## src/rtl/sort_seq_ctrl.sv

```systemverilog
// rtl/sort_seq_ctrl.sv - block bubble sorter sharing one comparator; SORT_DESCEND_EN selects descending order

// Single shared unsigned magnitude comparator.
module sort_cmp #(
  parameter int WIDTH = 32
) (
  input  logic [WIDTH-1:0] a,
  input  logic [WIDTH-1:0] b,
  output logic             is_equal,
  output logic             is_great,
  output logic             is_less
);
  assign is_equal = (a == b);
  assign is_great = (a > b);
  assign is_less  = (a < b);
endmodule

module sort_seq_ctrl #(
  parameter int WIDTH = 32,
  parameter int DEPTH = 4
) (
  input  logic             clk,
  input  logic             rst_n,
  input  logic             in_valid,
  output logic             in_ready,
  input  logic [WIDTH-1:0] in_data,
  output logic             out_valid,
  input  logic             out_ready,
  output logic [WIDTH-1:0] out_data,
  output logic             busy,
  output logic             sort_done,
  output logic [15:0]      cmp_count
);

  localparam int IDX_W = (DEPTH > 2) ? $clog2(DEPTH) : 1;
  localparam logic [IDX_W-1:0] LAST_IDX = IDX_W'(DEPTH - 1);
  localparam logic [IDX_W-1:0] LAST_J0  = IDX_W'(DEPTH - 2);
  localparam logic [IDX_W-1:0] IDX_ONE  = IDX_W'(1);

  typedef enum logic [1:0] {S_LOAD, S_SORT, S_OUT} state_t;

  state_t           state, state_nxt;
  logic [WIDTH-1:0] mem [DEPTH];
  logic [IDX_W-1:0] load_idx, out_idx, j, pass;
  logic [IDX_W-1:0] j_nx;
  logic             swap_flag;
  logic [15:0]      cmp_cnt;
  logic             sort_done_q;

  logic             is_equal, is_great, is_less;
  logic             swap_cond, last_j;
  logic             load_fire, out_fire, do_swap, pass_end, sort_exit;

  assign j_nx      = j + IDX_ONE;
  assign last_j    = (j == (LAST_J0 - pass));
  assign sort_done = sort_done_q;
  assign cmp_count = cmp_cnt;

  sort_cmp #(.WIDTH(WIDTH)) u_cmp (
    .a        (mem[j]),
    .b        (mem[j_nx]),
    .is_equal (is_equal),
    .is_great (is_great),
    .is_less  (is_less)
  );

  // Equal words never swap, which keeps the sort stable in either order.
`ifdef SORT_DESCEND_EN
  assign swap_cond = !is_equal && is_less;
`else
  assign swap_cond = !is_equal && is_great;
`endif

  // State register.
  always_ff @(posedge clk or negedge rst_n) begin
    if (!rst_n) state <= S_LOAD;
    else        state <= state_nxt;
  end

  // Next-state decode, handshake outputs and per-cycle datapath strobes.
  always_comb begin
    state_nxt = state;
    in_ready  = 1'b0;
    out_valid = 1'b0;
    busy      = 1'b0;
    out_data  = '0;
    load_fire = 1'b0;
    out_fire  = 1'b0;
    do_swap   = 1'b0;
    pass_end  = 1'b0;
    sort_exit = 1'b0;
    case (state)
      S_LOAD: begin
        in_ready  = 1'b1;
        load_fire = in_valid;
        if (in_valid && load_idx == LAST_IDX) state_nxt = S_SORT;
      end
      S_SORT: begin
        busy    = 1'b1;
        do_swap = swap_cond;
        if (last_j) begin
          pass_end = 1'b1;
          // A pass with no swap (this cycle included) proves the block is ordered.
          if (!(swap_flag || swap_cond) || pass == LAST_J0) begin
            sort_exit = 1'b1;
            state_nxt = S_OUT;
          end
        end
      end
      S_OUT: begin
        out_valid = 1'b1;
        out_data  = mem[out_idx];
        out_fire  = out_ready;
        if (out_ready && out_idx == LAST_IDX) state_nxt = S_LOAD;
      end
      default: state_nxt = S_LOAD;
    endcase
  end

  // Word array: written while loading, pairwise exchanged while sorting.
  always_ff @(posedge clk or negedge rst_n) begin
    if (!rst_n) begin
      for (int i = 0; i < DEPTH; i++) mem[i] <= '0;
    end else if (load_fire) begin
      mem[load_idx] <= in_data;
    end else if (do_swap) begin
      mem[j]    <= mem[j_nx];
      mem[j_nx] <= mem[j];
    end
  end

  // Index counters, pass tracking, compare counter and done pulse.
  always_ff @(posedge clk or negedge rst_n) begin
    if (!rst_n) begin
      load_idx    <= '0;
      out_idx     <= '0;
      j           <= '0;
      pass        <= '0;
      swap_flag   <= 1'b0;
      cmp_cnt     <= '0;
      sort_done_q <= 1'b0;
    end else begin
      sort_done_q <= sort_exit;
      case (state)
        S_LOAD: begin
          if (load_fire) begin
            if (load_idx == LAST_IDX) begin
              load_idx  <= '0;
              pass      <= '0;
              j         <= '0;
              swap_flag <= 1'b0;
              cmp_cnt   <= '0;
            end else begin
              load_idx <= load_idx + IDX_ONE;
            end
          end
        end
        S_SORT: begin
          cmp_cnt <= cmp_cnt + 16'd1;
          if (pass_end) begin
            if (!sort_exit) begin
              pass      <= pass + IDX_ONE;
              j         <= '0;
              swap_flag <= 1'b0;
            end
          end else begin
            j         <= j_nx;
            swap_flag <= swap_flag | do_swap;
          end
        end
        S_OUT: begin
          if (out_fire) out_idx <= (out_idx == LAST_IDX) ? '0 : out_idx + IDX_ONE;
        end
        default: ;
      endcase
    end
  end

endmodule

```

## config.mk

```make
export PLATFORM = ihp-sg13g2
export DESIGN_NAME = sort_seq_ctrl
export DESIGN_NICKNAME = d
export VERILOG_FILES = /design/src/rtl/sort_seq_ctrl.sv
export SDC_FILE = /design/constraint.sdc
export NUM_CORES = 1
export LEC_CHECK = 0
export BUFFER_PORTS_ARGS = -buffer_cell sg13g2_buf_2
export CORE_MARGIN = 20
export CORE_UTILIZATION = 60
export CTS_CLUSTER_DIAMETER = 120
export DETAILED_ROUTE_END_ITERATION = 8
export PLACE_DENSITY = 0.8
export SETUP_SLACK_MARGIN = 0.2
export SYNTH_ARGS = -nofsm -noshare
export SYNTH_HDL_FRONTEND = slang
export SYNTH_SLANG_ARGS = --single-unit
```

## constraint.sdc

```tcl
create_clock -name clk -period 2.4 [get_ports clk]
set_input_delay 0.48 -clock clk [delete_from_list [all_inputs] [get_ports clk]]
set_output_delay 0.48 -clock clk [all_outputs]
set_load 0.05 [all_outputs]
```

* After elaboration in Yosys (flattened, before gate mapping)
Cells that the tools add are included.
Widths: inputs -> output; s select.
** Operators by class
- Mux-type cells :: 55
- Reduce and logical (&&, ||, !) cells :: 19
- Divide/modulo/power cells :: 0
- Equality and inequality tests :: 16
- Shift operators :: 0
- Multipliers :: 0
- Order comparisons :: 8
- Add/sub/neg operators :: 6
- Bitwise operators :: 5
** Operators by type and width (number)
- $bwmux 128 :: 3
- $mux 32 :: 10
- $mux 128 :: 2
- $bmux 32 s2 :: 3
- $demux 32 s2 :: 3
- $eq 32x32->1 :: 1
- $gt 32x32->1 :: 1
- $mux 16 :: 2
- $pmux 16 s2 :: 1
- $mux 2 :: 12
- $add 16x1->16 const B :: 1
- $ne 2x2->1 const B :: 8
- $mux 1 :: 15
- $ge 3x3->1 const B :: 4
- $not 2->3 :: 4
- $lt 3x1->1 const B :: 3
- $add 2x1->2 const B :: 4
- $eq 2x2->1 const B :: 4
- $pmux 2 s2 :: 2
- $reduce_and 4->1 :: 2
- $logic_and 1x1->1 :: 6
- $pmux 2 s3 :: 1
- $reduce_and 5->1 :: 1
- $reduce_and 2->1 :: 2
- 11 further kinds :: 14
** Storage, ports and cells
- Memories :: 0
- Flip-flop bits (word level) :: 156
- Bits in writable memories :: 0
- Output and inout bits :: 52
- Memory bits (read-only) :: 0
- Bits in latches :: 0

* Depth between registers and ports, before layout
- Depth after elaboration :: 17
- Mapped depth :: 18
- Mapped depth without buffers :: 10

* By module
A second synthesis with hierarchy kept.
** Unflattened totals
- Cell total of the unflattened synthesis :: 1332
- Area, all modules :: 22136.7 sq um
** Modules (own cells, without submodules)
- sort_seq_ctrl :: seq. area each 7642.3 sq um, times used 1, cells each 1190, area an instance 20719.8 sq um
- sort_cmp :: seq. area each 0.0 sq um, times used 1, cells each 142, area an instance 1417.0 sq um

* Worst setup path before layout
Ideal clock, no wire load.
- Path kind :: register -> register
- Start :: reg j[0]
- End :: reg mem[46] (netlist name)
- Setup time :: 0.117 ns
- Arrival :: 1.999 ns
- Cell stages (with the launch flop) :: 18
- Buffers on the path :: 7
- Path slack :: 0.284 ns
- Required time :: 2.283 ns
- Cells stage by stage :: dfrbpq_1 > buf_16 > buf_16 > buf_16 > mux2_2 > xnor2_1 > nand3_1 > a221oi_1 > nand4_1 > a221oi_1 > a22oi_1 > buf_4 > o21ai_1 > buf_4 > nor2b_2 > buf_8 > buf_16 > a21o_1
** Between the ends
- Cells in the longest elaborated chain, start to end :: 10
** Ends and longest elaborated chain
- start, declared :: RTL line 44 : logic [IDX_W-1:0] load_idx, out_idx, j, pass;
- start signal, assigned :: RTL line 167 : j <= j_nx;
- parallel branches: the longest is 10 deep, another holds $gt 32x32->1
- end signal, assigned by index :: RTL line 125 : mem[load_idx] <= in_data;
- end signal, assigned by index :: RTL line 127 : mem[j] <= mem[j_nx];
- end signal, assigned by index :: RTL line 128 : mem[j_nx] <= mem[j];
- end, declared :: RTL line 43 : logic [WIDTH-1:0] mem [DEPTH];
Several ways; the timed one is not identified. The select of a mux whose other input is x is not followed.
A chain may end at the register's enable or synchronous reset.

* Final worst setup path
- Start :: reg j[0]
- End :: reg mem[38] (netlist name)
Same word-level chain as after synthesis.

==> summary.txt <==
Outcome
  – Status: complete, but fails checks
  – Failing checks: fanout limit, setup timing

Clock tree
  – TritonCTS buffer count: 49
  – Clk buf depth: 3
  – Sink Count: 156
  – CTS H-tree depth: 5
  – Worst-path clk slew: 0.03 ns
  – Worst-Skew Late Latency: 0.39 ns
  – CTS tree: built
  – CTS Root Cell: buf_8
  – Hold buffers post-CTS: 0

Worst setup path
  – Slowest library cell on the worst path: a221oi_1
  – CP cell instances: buf_8, mux2_2, xnor2_1, nand3_1, a221oi_1, nand4_1, a221oi_1, buf_2, nor4_2, buf_2, o21ai_1, buf_2, buf_2, buf_8, o21ai_1, a21o_1
  – Nature of the critical path endpoint: flip-flop
  – Worst reg-to-reg path cell count: 16
  – CP endpoint: mem[38]
  – CP Launch Point: j[0]
  – R2r endpoint: mem[38]
  – CP startpoint kind: flip-flop
  – Most used cell, CP: buf_2
  – WP data arrival: 2.95 ns
  – Largest stage delay, worst path: 0.30 ns
  – Internal reg-to-reg setup slack: -0.29 ns
  – Crit path depth: 16
  – R2r startpoint: j[0]
  – WS Path Type: reg -> reg
  – CP top delay family: compound AO/OA/AOI/OAI gates
  – WP buf/inv: 6
  – Max FO, Critical Path: 7
  – Req. time, crit path: 2.66 ns

Layout
  – Fin cells: 1914
  – Antenna diode count: 0
  – Fin area: 0.0288 mm2
  – Fillers: 1808
  – Fraction of layout cells with a size suffix above 1: 14.6%
  – Nets@finish: 1948
  – Syn-to-layout area delta: 13.2%

Detailed routing
  – Vias/cell: 7.35
  – Metal2 WL: 30100 um
  – Metal4 WL post-DR: 7190 um
  – Drt wl/cell: 33.9 um
  – Drt first pass iters: 4
  – 1st-iter DRT viols: 1459
  – Routed WL: 64900 um
  – DRC: 0
  – Post-DRT Antenna Nets: 0
  – Vias: 14.1k
  – Metal3 wire length: 27500 um

Logic synthesis
  – Synth Warn #: 1
  – Cell variety after synth: 40
  – Post-Syn Area: 0.0255 mm2
  – Post-synth top area cell: dfrbpq_1
  – Area contributors post-synth: dfrbpq_1, mux4_1, mux2_1, o21ai_1, a21o_1
  – Syn nets: 1760
  – Most frequent cell after synthesis: nand2_1
  – Area share of the largest cell type after synthesis: 30.0%
  – Synth Register Bits: 156
  – Sequential share of the synthesized area: 30.0%
  – Most frequent cells after synthesis: nand2_1, buf_1, dfrbpq_1
  – Synth Flop Type: dfrbpq_1
  – Synthesized instance count: 1724
  – Synthesized area per cell: 14.8 um2

Placed design
  – RD Place Congestion: 0.517
  – Cell count after placement: 1827
  – Buffers on Ports: 87
  – Placed cell area: 0.0260 mm2
  – Hpwl dp: 45400 um

Global route
  – Global-route wire length before repair: 94200 um
  – Initial antenna violation count: 0
  – Number of global-route vias before repair: 13.0k
  – GR Util All Layers: 13.2%
  – Remaining Overflow, GRT: 0
  – Largest net degree at the start of global routing: 17

STA
  – Setup TNS: -30.26 ns
  – Max-fanout violation count: 1
  – Post-route minimum period: 2.69 ns
  – Rel. slew slack: 84.4%
  – Unrepaired setup endpoints after global routing: true
  – Fin worst setup slack: -0.291 ns
  – # setup viols final: 136
  – Fin. Hold Viols: 0
  – FMAX: 372 MHz
  – Fin Hold WS: 0.292 ns
  – Tcrit/Tclk final: 112%
  – Fin. max-slew vios: 0
  – Worst Max-Slew Pin Slew: 0.391 ns
  – Skew final: 0.0209 ns

Hold path
  – Hold Path Class: in -> reg
  – Min-delay src: out_ready

Floorplan
  – Starting Density: 61.9%
  – Row count: 53
  – Ports: 88
  – Die Wd: 246 um
  – Die ar.: 0.0605 mm2
  – TAP cells: 0
  – Core area: 0.0412 mm2
  – Die Span Y: 246 um

Power and ir drop
  – Leakage power: 1010 nW
  – Power per cell area: 720 mW/mm2
  – Peak supply drop: 15200 uV

Job
  – Max cap viols: 0
tightest hold or removal path: stages:
cell	delay [ns]
buf_2	0.07
nand2_1	0.04
xnor2_1	0.05
report_power, final:
| part | switching, W | total [W] | internal, W |
|---|---|---|---|
| Combinational | 0.00553 | 0.0118 | 0.00623 |
| Clock | 0.000940 | 0.00292 | 0.00198 |
| Sequential | 0.00109 | 0.00608 | 0.00498 |
cells in the final DEF (no fill, tap or decap), types with 2 or more instances in the layout:
cell      netlist  final
buf_1         175    207
nand2_1       176    176
o21ai_1       152    152
dfrbpq_1      156    152
buf_2          49    123
a21o_1        106    106
a22oi_1        92     92
a21oi_1        96     92
mux2_1         87     87
nor2b_1        89     87
inv_1          76     80
nand2b_1       79     79
buf_8           9     76
mux4_1         66     66
nor2_1         62     59
and2_1         57     57
nand3_1        41     41
xnor2_1        39     39
buf_16         18     37
buf_4          19     13
nor3_1         15     12
nand3b_1       11     11
nand4_1        10     10
a221oi_1        9      9
a21oi_2         2      6
nor2_2          2      5
and4_1          5      5
or2_1           5      5
nor2b_2         2      4
nor3_2          1      4
and3_1          4      4
dfrbpq_2        0      4
mux2_2          3      3
xor2_1          2      2
or3_1           2      2
nor4_2          1      2
state kept, by name, summed over array words and instances, names as in the netlist:
signal / flops
swap_flag: 1
mem: 128
load_idx: 2
pass: 2
state: 2
out_idx: 2
cmp_count: 16
sort_done: 1
j: 2
logic make-up (layout without fill, tap and decap cells):
logic type / Yosys count / in the layout / share of synthesized area, %
AND/OR/NAND/NOR: 565 / 565 / 19.0
AO/OA/AOI/OAI: 458 / 458 / 18.7
buffers and inverters: 348 / 538 / 13.6
multiplexers: 156 / 156 / 16.3
flip-flops: 156 / 156 / 30.0
XOR/XNOR: 41 / 41 / 2.34
worst min-delay path by stage:
stage	end	slack (ns)	cells past startpoint
floorplan	swap_flag	0.27	2
CTS	out_idx[0]	0.27	3
detailed placement	cmp_count[15]	0.30	1
global route	out_idx[0]	0.25	3
finish	out_idx[0]	0.29	3
global placement	cmp_count[15]	0.29	1
what timing repair did:
action                                  in CTS  in global routing
resized for setup                           68                 43
endpoints found under the setup margin     136                156
setup buffers                               17                 17
pin swaps                                   18                 43
routing by layer:
layer | up-vias | GRT usage, % | part of all wire (%)
Metal1 | 6457 | - | -
Metal2 | 6520 | 32.9 | 46
Metal3 | 1059 | 20.1 | 42
Metal4 | 24 | 1.21 | 11
Metal5 | - | 0 | 0.22
through the flow:
| step | power, W | setup slack [ns] | utilization (%) |
|---|---|---|---|
| final | 0.0208 | -0.291 | 70.0 |
| after global routing | 0.0216 | -0.449 | 70.0 |
| after CTS | 0.0195 | 0.00727 | 68.6 |
| after detailed placement | 0.0158 | -0.123 | 63.1 |
| after global placement | 0.0155 | -0.0438 | 63.1 |
| after floorplan | 0.0138 | 0.284 | - |
cell type report:
type	instances	area, um2	share of cell area (%)
Multi-Input combinational cell	1220	14400	50.1
Sequential cell	156	7650	26.5
Timing Repair Buffer	407	4770	16.6
Clock buffer	49	1500	5.22
Inverter	78	443	1.54
Clock inverter	4	21.8	0.0755
No activity file was read; power rests on OpenSTA's default activity.
